<file path="src/rtl/histo_frame_sched.sv">
// histo_frame_sched
//   Runs the pixel histogram engine through alternating acquire and readout
//   phases, one sensor frame at a time. During acquire, the engine accumulates
//   (histo_rw=1). During readout, it is swept bin by bin in read/clear mode, and
//   each count is streamed out behind a header word.
//
// Ports
//   clk, rst          clock, synchronous active-high reset
//   enable            level: schedule new acquisitions
//   skip_frames       frames ignored between acquisitions
//   frame_valid,
//   line_valid        sensor timing
//   histo_rw          engine mode: 1 accumulate, 0 read/clear
//   histo_bin         engine bin address during readout
//   histo_data        engine count for the addressed bin
//   out_data/valid/
//   ready/last        packet stream: header followed by NBINS count words
//   busy              not idle
//   frame_id          completed acquisitions (wraps)
//   err_mismatch      sticky: sum of bin counts differs from the pixel count
//   missed_frames     saturating count of frame starts lost to readout
module histo_frame_sched #(
  parameter int         NBINS   = 1024,
  parameter int         RD_LAT  = 4,
  parameter int         SETTLE  = 6,
  parameter logic [7:0] HDR_TAG = 8'hA5,
  parameter int         BW      = $clog2(NBINS)
) (
  input  logic          clk,
  input  logic          rst,
  input  logic          enable,
  input  logic [7:0]    skip_frames,
  input  logic          frame_valid,
  input  logic          line_valid,
  output logic          histo_rw,
  output logic [BW-1:0] histo_bin,
  input  logic [23:0]   histo_data,
  output logic [31:0]   out_data,
  output logic          out_valid,
  input  logic          out_ready,
  output logic          out_last,
  output logic          busy,
  output logic [15:0]   frame_id,
  output logic          err_mismatch,
  output logic [7:0]    missed_frames
);

  localparam int CMAX = (SETTLE > RD_LAT) ? SETTLE : RD_LAT;
  localparam int CW   = $clog2(CMAX + 1);

  typedef enum logic [2:0] {
    S_IDLE, S_ARM, S_ACQ, S_SETTLE, S_HDR, S_RD
  } state_t;

  state_t          state_q, state_d;
  logic            fv_q, fv_d;
  logic [7:0]      skip_q, skip_d;
  logic [31:0]     pix_q, pix_d;
  logic [31:0]     sum_q, sum_d;
  logic [CW-1:0]   cnt_q, cnt_d;
  logic [BW-1:0]   bin_q, bin_d;
  logic [31:0]     out_data_q, out_data_d;
  logic            out_valid_q, out_valid_d;
  logic            out_last_q, out_last_d;
  logic [15:0]     frame_id_q, frame_id_d;
  logic            err_q, err_d;
  logic [7:0]      missed_q, missed_d;

  logic fstart, fend, xfer, readout;

  always_comb begin
    state_d     = state_q;
    fv_d        = frame_valid;
    skip_d      = skip_q;
    pix_d       = pix_q;
    sum_d       = sum_q;
    cnt_d       = cnt_q;
    bin_d       = bin_q;
    out_data_d  = out_data_q;
    out_valid_d = out_valid_q;
    out_last_d  = out_last_q;
    frame_id_d  = frame_id_q;
    err_d       = err_q;
    missed_d    = missed_q;

    fstart  = frame_valid & ~fv_q;
    fend    = ~frame_valid & fv_q;
    xfer    = out_valid_q & out_ready;
    readout = (state_q == S_SETTLE) || (state_q == S_HDR) || (state_q == S_RD);

    // Frames that start while the engine is busy reading out are lost; count them.
    if (readout && fstart && (missed_q != 8'hFF))
      missed_d = missed_q + 8'd1;

    case (state_q)
      S_IDLE: begin
        if (enable) begin
          state_d = S_ARM;
          skip_d  = skip_frames;
        end
      end
      S_ARM: begin
        // Only a fresh rising edge arms acquisition, so a frame already in
        // flight on entry is never half-captured.
        if (!enable) begin
          state_d = S_IDLE;
        end else if (fstart) begin
          if (skip_q != 8'd0) begin
            skip_d = skip_q - 8'd1;
          end else begin
            state_d = S_ACQ;
            pix_d   = '0;
            sum_d   = '0;
          end
        end
      end
      S_ACQ: begin
        if (line_valid && frame_valid)
          pix_d = pix_q + 32'd1;
        if (fend) begin
          state_d = S_SETTLE;
          cnt_d   = '0;
          bin_d   = '0;
        end
      end
      S_SETTLE: begin
        // Let the engine's rw pipeline drain before the first read address.
        if (cnt_q == CW'(SETTLE - 1)) begin
          state_d     = S_HDR;
          out_valid_d = 1'b1;
          out_last_d  = 1'b0;
          out_data_d  = {HDR_TAG, frame_id_q, 8'h00};
        end else begin
          cnt_d = cnt_q + 1'b1;
        end
      end
      S_HDR: begin
        if (xfer) begin
          state_d     = S_RD;
          out_valid_d = 1'b0;
          bin_d       = '0;
          cnt_d       = '0;
        end
      end
      S_RD: begin
        if (!out_valid_q) begin
          // Wait out the engine read latency for the current bin address.
          if (cnt_q == CW'(RD_LAT)) begin
            out_valid_d = 1'b1;
            out_data_d  = {8'h00, histo_data};
            out_last_d  = (bin_q == BW'(NBINS - 1));
            sum_d       = sum_q + {8'h00, histo_data};
          end else begin
            cnt_d = cnt_q + 1'b1;
          end
        end else if (xfer) begin
          out_valid_d = 1'b0;
          out_last_d  = 1'b0;
          if (out_last_q) begin
            frame_id_d = frame_id_q + 16'd1;
            if (sum_q != pix_q)
              err_d = 1'b1;
            bin_d = '0;
            if (enable) begin
              state_d = S_ARM;
              skip_d  = skip_frames;
            end else begin
              state_d = S_IDLE;
            end
          end else begin
            bin_d = bin_q + 1'b1;
            cnt_d = '0;
          end
        end
      end
      default: state_d = S_IDLE;
    endcase
  end

  always_ff @(posedge clk) begin
    if (rst) begin
      state_q     <= S_IDLE;
      fv_q        <= 1'b0;
      skip_q      <= '0;
      pix_q       <= '0;
      sum_q       <= '0;
      cnt_q       <= '0;
      bin_q       <= '0;
      out_data_q  <= '0;
      out_valid_q <= 1'b0;
      out_last_q  <= 1'b0;
      frame_id_q  <= '0;
      err_q       <= 1'b0;
      missed_q    <= '0;
    end else begin
      state_q     <= state_d;
      fv_q        <= fv_d;
      skip_q      <= skip_d;
      pix_q       <= pix_d;
      sum_q       <= sum_d;
      cnt_q       <= cnt_d;
      bin_q       <= bin_d;
      out_data_q  <= out_data_d;
      out_valid_q <= out_valid_d;
      out_last_q  <= out_last_d;
      frame_id_q  <= frame_id_d;
      err_q       <= err_d;
      missed_q    <= missed_d;
    end
  end

  // Engine stays in accumulate mode everywhere except settle and readout.
  assign histo_rw      = !((state_q == S_SETTLE) || (state_q == S_HDR) || (state_q == S_RD));
  assign histo_bin     = bin_q;
  assign out_data      = out_data_q;
  assign out_valid     = out_valid_q;
  assign out_last      = out_last_q;
  assign busy          = (state_q != S_IDLE);
  assign frame_id      = frame_id_q;
  assign err_mismatch  = err_q;
  assign missed_frames = missed_q;

endmodule

</file>
<file path="config.mk">
export PLATFORM = asap7
export DESIGN_NAME = histo_frame_sched
export DESIGN_NICKNAME = d
export VERILOG_FILES = /design/src/rtl/histo_frame_sched.sv
export SDC_FILE = /design/constraint.sdc
export NUM_CORES = 1
export LEC_CHECK = 0
export BUFFER_PORTS_ARGS = -buffer_cell BUFx2_ASAP7_75t_R
export CAP_MARGIN = 15
export CORE_MARGIN = 3
export CORE_UTILIZATION = 30
export CORNER = BC
export DETAILED_ROUTE_END_ITERATION = 10
export MAX_ROUTING_LAYER = M5
export PLACE_DENSITY = 0.49
export SYNTH_ARGS = -nofsm -noshare
export SYNTH_HDL_FRONTEND = slang
export SYNTH_SLANG_ARGS = --single-unit
</file>
<file path="constraint.sdc">
# times in ps, capacitances in fF
create_clock -name clk -period 800 [get_ports clk]
set_clock_uncertainty 15 [all_clocks]
set_input_delay 40 -clock clk [delete_from_list [all_inputs] [get_ports clk]]
set_output_delay 40 -clock clk [all_outputs]
set_load 5 [all_outputs]
</file>
Yosys cells after proc, flatten, opt, wreduce, memory -nomap -nowiden --
Index checks and enable logic that the tools add are counted.
Storage, ports and cells: bits in registers 148, input port bits 38, output and inout bits 71, word-level logic and storage cells 139
Operators by class: add/subtract/negate cells 7, equal/unequal tests 31, muxes and demuxes 56, bitwise logic cells 5, reductions and logical operators 27
Operators with widths (count):
- two-way mux 32 bit | 9
- one-hot mux 32 bit (2 select lines) | 3
- two-way mux 8 bit | 7
- two-way mux 3 bit | 17
- two-way mux 10 bit | 5
- adder 32 x 1 -> 32 bit, second input constant | 1
- adder 32 x 24 -> 32 bit | 1
- != test 32 bit | 1
- != test 2 bit, second input constant | 15
- one-hot mux 10 bit (3 select lines) | 1
- one-hot mux 8 bit (3 select lines) | 1
- != test 3 bit, second input constant | 6
- one-hot mux 3 bit (6 select lines) | 1
- adder 16 x 1 -> 16 bit, second input constant | 1
- AND reduction 5 bit | 3
- AND reduction 7 bit | 2
- == test 3 bit, second input constant | 4
- one-hot mux 3 bit (4 select lines) | 1
- AND reduction 4 bit | 3
- nonzero test 3 bit | 4
- adder 10 x 1 -> 10 bit, second input constant | 1
- == test 10 bit, second input constant | 1
- two-way mux 1 bit | 9
- AND reduction 9 bit | 1
- other kinds (19) | 28

Longest topological paths before layout --
Gate-level depths: netlist of the first run.
word-level depth 5, depth in mapped cells 13, depth with buffers taken out 12

Worst setup path after synthesis of the first run --
Ideal clock, no wire load.
path type register to register, start reg skip_q[0], end reg pix_q[31], arrival 329.4 ps, setup slack 440.7 ps, stages on the path, launching flop included 12, path through DFFHQNx1 -> AND4x2 -> AND5x2 -> OAI21x1 -> OR5x1 -> BUFx3 -> OR5x1 -> BUFx3 -> OR3x1 -> OR4x1 -> XOR2x2 -> AND2x4
Between the ends: longest elaborated chain between the ends 3
Ends and longest elaborated chain:
- start: declaration | line 57 | logic [7:0] skip_q, skip_d;
- start signal: assignment | line 198 | skip_q <= skip_d;
- nonzero test 8 bit | line 108 | if (skip_q != 8'd0) begin
- != test 2 bit (no line)
- AND reduction 5 bit (no line)
- end signal: assignment | line 199 | pix_q <= pix_d;
- end: declaration | line 58 | logic [31:0] pix_q, pix_d;
Every way passes these cells. A chain may end at the register's enable or synchronous reset.

Worst setup path in the final report of the first run --
start reg state_q[2], end reg pix_q[31]
Between the ends: longest elaborated chain between the ends 3, elaborated cells between the ends (all ways) 9
Ends and longest elaborated chain:
- start: declaration | line 55 | state_t state_q, state_d;
- start signal: assignment | line 196 | state_q <= state_d;
- == test 3 x 2 -> 1 bit / == test 3 x 1 -> 1 bit (equally long branches) | line 95 | case (state_q)
- != test 2 bit (no line) / nonzero test 2 bit (equally long branches)
- AND reduction 5 bit (no line)
Several ways; a longest one is shown, not always the timed one.

==> results of run 1 <==
worst reg2reg max path: stages, from the launching register on:
cell and delay (ps):
DFFHQNx1 63, INVx1 36, OR3x1 58, OAI21x1 24, OR5x1 54, OR5x1 56
OR3x1 34, OR4x1 32, XOR2x2 27, AND2x4 13
layout make-up:
type | count | area, um2 | share of cell area
sequential | 141 | 41.1 | 0.270
multi-input combinational | 774 | 85.1 | 0.559
tap | 154 | 4.49 | 0.0295
timing repair buffer | 146 | 10.7 | 0.0703
clock buffer | 24 | 4.52 | 0.0297
tie | 4 | 0.175 | 0.00115
inverter | 125 | 5.48 | 0.0360
clock inverter | 8 | 0.642 | 0.00422
flip-flops by register name (all words and copies together) (netlist names), 3 cells and up:
signal,count
state_q,3
cnt_q,3
skip_q,8
frame_id,16
sum_q,32
pix_q,32
out_data,25
missed_frames,8
histo_bin,10
layout by cell type, fill, tap and decap left out, types with 16 or more instances in the layout:
master	n
AND3x1	76
OAI21x1	33
AO21x1	63
AO32x1	16
DFFHQNx1	141
AND2x2	93
INVx1	124
AOI21x1	28
XOR2x2	21
BUFx10	16
AOI211x1	18
BUFx2	145
OR2x2	30
XNOR2x2	75
NAND2x1	77
OR3x1	40
OA21x2	35
OR4x1	22
NOR2x1	21
OA211x2	43
cell families (layout without fill, tap and decap cells):
| family | Yosys count | in the layout | synth area share |
|---|---|---|---|
| compound gates | 274 | 274 | 0.238 |
| fa+ha+maj | 11 | 11 | 0.0112 |
| xor+xnor | 96 | 96 | 0.114 |
| simple gates | 393 | 393 | 0.265 |
| flops | 141 | 141 | 0.303 |
| buf+inv | 178 | 303 | 0.0692 |
| other cells | 1 | 4 | 0.000323 |
through the flow:
| step | setup slack [ps] | instance area, um2 | utilization |
|---|---|---|---|
| after floorplan | 441 | 136 | - |
| after global placement | 383 | 144 | 0.327 |
| after detailed placement | 379 | 144 | 0.327 |
| after CTS | 382 | 152 | 0.345 |
| after global routing | 363 | 152 | 0.345 |
| final | 379 | 152 | 0.345 |
metal layers:
layer	up-vias	routed length, um
M1	4009	-
M2	5500	1500
M3	379	1640
M4	74	269
M5	0	104
M6	0	0
M7	-	0
report_power, final:
group	internal, mW	total (mW)	switching (mW)	leakage, nW
clock network	0.162	0.274	0.113	4.71
logic	0.103	0.226	0.122	75.8
registers	0.286	0.305	0.0187	23.2
timing repair:
action	CTS	global route
hold buffers	38	0
hold endpoints to repair	34	0
gates resized for setup	0	0
final timing paths:
kind                   from  depth (start not counted)  slack, ps           end
min          histo_data[10]                          4          5  out_data[10]
max              state_q[2]                          9        379     pix_q[31]
max reg2reg      state_q[2]                          9        379     pix_q[31]
min reg2reg    out_data[17]                          1         26  out_data[17]
==> out/summary.txt, run 1 <==
M3 Usage GRT: 0.108
Leak: 104 nW
CP startpoint kind: flip-flop
Critical path, cell by cell: INVx1 > OR3x1 > OAI21x1 > OR5x1 > OR5x1 > OR3x1 > OR4x1 > XOR2x2 > AND2x4
Async SR Flop Fraction: 0
Slew @ Worst Pin: 186 ps
Total grt overflow: 0
Period utilisation layout: 0.526
Mapped Avg Cell Area: 0.124 um2
Layout Nets: 1,248
Die ar.: 743 um2
Clk buf depth: 2
Antenna Cells: 0
GP Congestion: 0.609
Pwr/cell area: 5290 mW/mm2
Status: finished, final reports clean
H-tree depth: 4
Count leader, synth: DFFHQNx1
Clock Root Buffer: BUFx4
Skew-Pair Late Insertion Delay: 65 ps
Slew headroom: 0.419
Fin crit period: 421 ps
Max Transition Viols Final: 0
Area Growth Syn to Fin: 12.2%
Chip width: 27.3 um
Antenna-violating nets left: 0
Tot Pwr: 0.805 mW
Worst path max stage delay: 63 ps
Grt peak-use layer: M2
Final hold vios: 0
First-pass GRT wire length: 5290 um
WHS: 4.87 ps
Slowest CP cell: DFFHQNx1
Share of cells above drive strength 1: 0.413
Total Neg Setup Slack: 0 ps
Vias after detailed routing: 9,962
Initial DRC count: 226
Yosys top cell by area: DFFHQNx1
Buffers and inverters on the worst path: 1
RSZ-0062 raised after global routing: false
# placed instances: 1,306
Flops & latches, synth: 141
Total Routing Usage GR: 0.0738
Highest clock rate: 2.38 GHz
Synth warn: 1
Final std cells w/o fill: 1,376
Maximum vdd ir drop: 2.02 mV
M4 usage: 0.0223
Largest net degree at the start of global routing: 47
Share of the synthesized area in the top cell type: 0.303
M2 Use GR: 0.131
Crit Path Class: reg2reg
Post-CTS setup buffer count: 0
Vias in the first global route: 9,169
Clk sinks: 141
Dpl hpwl: 2770 um
Crit-path leading delay family: simple AND/OR/NAND/NOR gates
Rows: 77
Wire length per cell: 2.56 um
PortBufs: 104
CP endpoint kind: flip-flop
Ys flop type: DFFHQNx1
Die Ht: 27.3 um
Cell variety after synth: 41
Critical Path AT: 462 ps
Initial Utilization: 0.307
Clock-pin slew on the worst setup and hold paths: 14 ps
Pre-Repair DR Iteration Count: 4
Vias per std cell: 7.24
Core Footprint: 441 um2
# DRC: 0
Cells after Synth: 1,094
Area contributors post-synth: DFFHQNx1 (30%), XNOR2x2 (8.9%), AND2x2 (6.0%)
Worst-path fanout max: 17
Critical Path RT: 841 ps
Synth top cells by count: DFFHQNx1 (141), INVx1 (124), AND2x2 (93), NAND2x1 (77), AND3x1 (76)
CTS tree: built
Mapped cell area: 136 um2
Hold Crit Class: in2reg
Sequential share of the synthesized area: 0.303
Filler Cell Count: 2,150
WL final: 3520 um
CTS buffer count: 17
I/O pins: 109
Max-cap viol count: 0
Setup violators final: 0
Power figures use the tool's default switching activity.
==> run 2, diff against run 1 <==
--- a/config.mk
+++ b/config.mk
@@ -5,6 +5,7 @@
 export SDC_FILE = /design/constraint.sdc
 export NUM_CORES = 1
 export LEC_CHECK = 0
+export ABC_AREA = 1
 export BUFFER_PORTS_ARGS = -buffer_cell BUFx2_ASAP7_75t_R
 export CAP_MARGIN = 15
 export CORE_MARGIN = 3
@@ -12,7 +13,7 @@
 export CORNER = BC
 export DETAILED_ROUTE_END_ITERATION = 10
 export MAX_ROUTING_LAYER = M5
-export PLACE_DENSITY = 0.49
+export PLACE_DENSITY = 0.5
 export SYNTH_ARGS = -nofsm -noshare
 export SYNTH_HDL_FRONTEND = slang
 export SYNTH_SLANG_ARGS = --single-unit
==> constraint.sdc (replaced) <==
# times in ps, capacitances in fF
create_clock -name clk -period 380 [get_ports clk]
set_clock_uncertainty 15 [all_clocks]
set_input_delay 19 -clock clk [delete_from_list [all_inputs] [get_ports clk]]
set_output_delay 19 -clock clk [all_outputs]
set_load 5 [all_outputs]
==> out/summary.txt, run 2 <==
Status: finished, final reports clean
Net Sw Frac: 0.388 (+0.0728)
Clock Root Buffer: BUFx8
Highest clock rate: 2.90 GHz (+22%)
Mapped Avg Cell Area: 0.113 um2 (-8.9%)
Tot Pwr: 2.41 mW (+200%)
Multi-input logic area: 113 um2 (+32%)
Cells after Synth: 1,509 (+38%)
Flops & latches, synth: 141 (unchanged)
WL final: 4320 um (+23%)
Share of the synthesized area in the top cell type: 0.241 (-0.0618)
Ys flop type: DFFHQNx1
Hold Crit Class: in2reg
Clock-pin slew on the worst setup and hold paths: 11 ps (-3 ps)
# DRC: 0 (unchanged)
Slew @ Worst Pin: 171 ps (-15.4 ps)
M3 Usage GRT: 0.117 (+0.00921)
Reg power frac: 0.291 (-0.088)
M4 usage: 0.0180 (-0.00433)
M2 Use GR: 0.133 (+0.00235)
Die Ht: 29.8 um (+9.4%)
Most frequent cells in the layout: INVx1 (234), BUFx2 (214), NAND2x1 (197)
PortBufs: 104 (unchanged)
Clock Power Share: 0.330 (-0.011)
Pre-Repair DR Iteration Count: 3 (-1)
Worst-path fanout max: 16 (-1)
Comb power frac: 0.379 (+0.099)
Antenna-violating nets left: 0 (unchanged)
Core Footprint: 558 um2 (+26%)
Fin crit period: 345 ps (-75.6 ps)
Post-route cell area: 194 um2 (+27%)
CP startpoint kind: flip-flop
Rows: 87 (+13%)
Largest net degree at the start of global routing: 63 (+34%)
Area contributors post-synth: DFFHQNx1 (24%), NAND2x1 (10%), NOR2x1 (9.9%)
Max Transition Viols Final: 0 (unchanged)
Slew headroom: 0.467 (+0.0480)
Final hold vios: 0 (unchanged)
Yosys top cell by area: DFFHQNx1
Commonest non-fill, non-tap cell in the layout: INVx1
Cell variety after synth: 38 (-7.3%)
Initial DRC count: 151 (-33%)
Area Growth Syn to Fin: 13.8%
Chip width: 29.8 um (+9.4%)
Die ar.: 890 um2 (+20%)
Clk sinks: 141 (unchanged)
Synth warn: 1 (unchanged)
Period utilisation layout: 0.909 (+0.383)
Internal Power: 1.48 mW (+170%)
Max-cap viol count: 0 (unchanged)
Count leader, synth: INVx1
Synth top cells by count: INVx1 (235), NAND2x1 (197), NOR2x1 (192), DFFHQNx1 (141), AOI21x1 (139)
Dpl hpwl: 3420 um (+24%)
Post-CTS setup buffer count: 0 (unchanged)
CTS tree: built
RSZ-0062 raised after global routing: false
Crit Path Class: reg2reg
Setup violators final: 0 (unchanged)
Placed Instance Area: 179 um2 (+24%)
CTS buffer count: 17 (unchanged)
Mapped cell area: 170 um2 (+26%)
Wire length per cell: 2.31 um (-9.7%)
# hold bufs at CTS: 107 (+180%)
H-tree depth: 4 (unchanged)
First-pass GRT wire length: 6550 um (+24%)
Vias per std cell: 6.65 (-8.1%)
Maximum vdd ir drop: 5.74 mV (+180%)
Sequential cell area: 41.1 um2 (unchanged)
Share of cells above drive strength 1: 0.275 (-0.139)
I/O pins: 109 (unchanged)
WHS: 3.88 ps (-0.995 ps)
CP endpoint kind: flip-flop
Sequential share of the synthesized area: 0.241 (-0.0618)
Leak: 128 nW (+24%)
Skew-Pair Late Insertion Delay: 66 ps (about the same)
PostCTS Resize Cnt: 0 (unchanged)
Total Routing Usage GR: 0.0763 (+0.00251)
Total grt overflow: 0 (unchanged)
Antenna Cells: 0 (unchanged)
Vias after detailed routing: 12,400 (+25%)
Critical Path RT: 414 ps (-427 ps)
Initial Utilization: 0.305 (-0.00214)
Critical Path AT: 379 ps (-82 ps)
Pwr/cell area: 12,400 mW/mm2 (+140%)
Vias in the first global route: 11,700 (+28%)
Layout Nets: 1,724 (+38%)
GP Congestion: 0.627 (+2.9%)
Filler Cell Count: 2,816 (+31%)
Clk buf depth: 2 (unchanged)
P_sw: 0.937 mW (+270%)
Async SR Flop Fraction: 0 (unchanged)
Grt peak-use layer: M2
Total Neg Setup Slack: 0 ps (unchanged)
[run 2: changes by cell type after synthesis, moves of 21 or more]
cell,before,now
NOR2x1,21,192
AOI21x1,28,139
OA211x2,43,3
INVx1,124,235
XNOR2x2,75,42
NAND2x1,77,197
OAI21x1,33,116
NAND3x1,0,33
AND3x1,76,55
AND2x2,93,39
OR3x1,40,4
XOR2x2,21,51
[run 2: cell type report]
cell class              instances  area share
multi-input cells            1054       0.581
flip-flops and latches        141       0.212
repair buffers                224      0.0860
inverters                     243      0.0562
clock buffers                  25      0.0350
well taps                     174      0.0262
clock inverters                 6     0.00278
tie cells                       4    0.000902
[run 2: routing by layer]
metal | wire length, um | up-vias
M7 | 0 | -
M2 | 1860 | 6812
M3 | 2090 | 414
M6 | 0 | 0
M5 | 122 | 0
M1 | - | 5119
M4 | 246 | 104
[run 2: logic make-up (layout without fill, tap and decap cells)]
logic type / count (synthesis) / in the layout / share of synthesized area
AO/OA/AOI/OAI: 378 / 378 / 0.247
XOR/XNOR: 93 / 93 / 0.0876
adder cells (fa/ha/maj): 1 / 1 / 0.00120
buffers and inverters: 313 / 498 / 0.0972
flip-flops: 141 / 141 / 0.241
other: 1 / 4 / 0.000257
AND/OR/NAND/NOR: 582 / 582 / 0.326
[run 2: path summary, 6_finish.rpt]
| check | from | to | slack (ps) | depth (start not counted) |
|---|---|---|---|---|
| max | state_q[1] | out_data[0] | 35 | 12 |
| min | skip_frames[6] | skip_q[6] | 4 | 7 |
| max reg2reg | state_q[1] | out_data[0] | 35 | 12 |
| min reg2reg | frame_id[8] | frame_id[8] | 21 | 1 |
[run 2: worst max-delay path, cell delays in order (launching register included)]
cell and delay [ps]:
DFFHQNx1 58, INVx5 16, NOR2x2 15, NAND2x2 24, NOR2x1 16, AO21x1 24, NOR2x2 18, NAND2x2 21
INVx2 47, AOI22x1 19, BUFx2 19, NOR2x1 6, BUFx2 17
[run 2: per-stage QoR]
step	utilization	setup slack, ps	std cells
6_report	0.347	34.6	1871
5_1_grt	0.347	22.6	1871
4_1_cts	0.347	39.8	1870
3_5_place_dp	0.320	43.8	1732
3_3_place_gp	0.320	49.3	1732
2_1_floorplan	-	123	1512
[run 2: power groups by stage]
stage,combinational [mW],clock [mW],sequential [mW]
finish,0.915,0.797,0.702
global route,0.963,0.829,0.705
CTS,0.923,0.809,0.702
detailed placement,0.874,0,0.719
global placement,0.872,0,0.719
floorplan,0.789,0,0.701
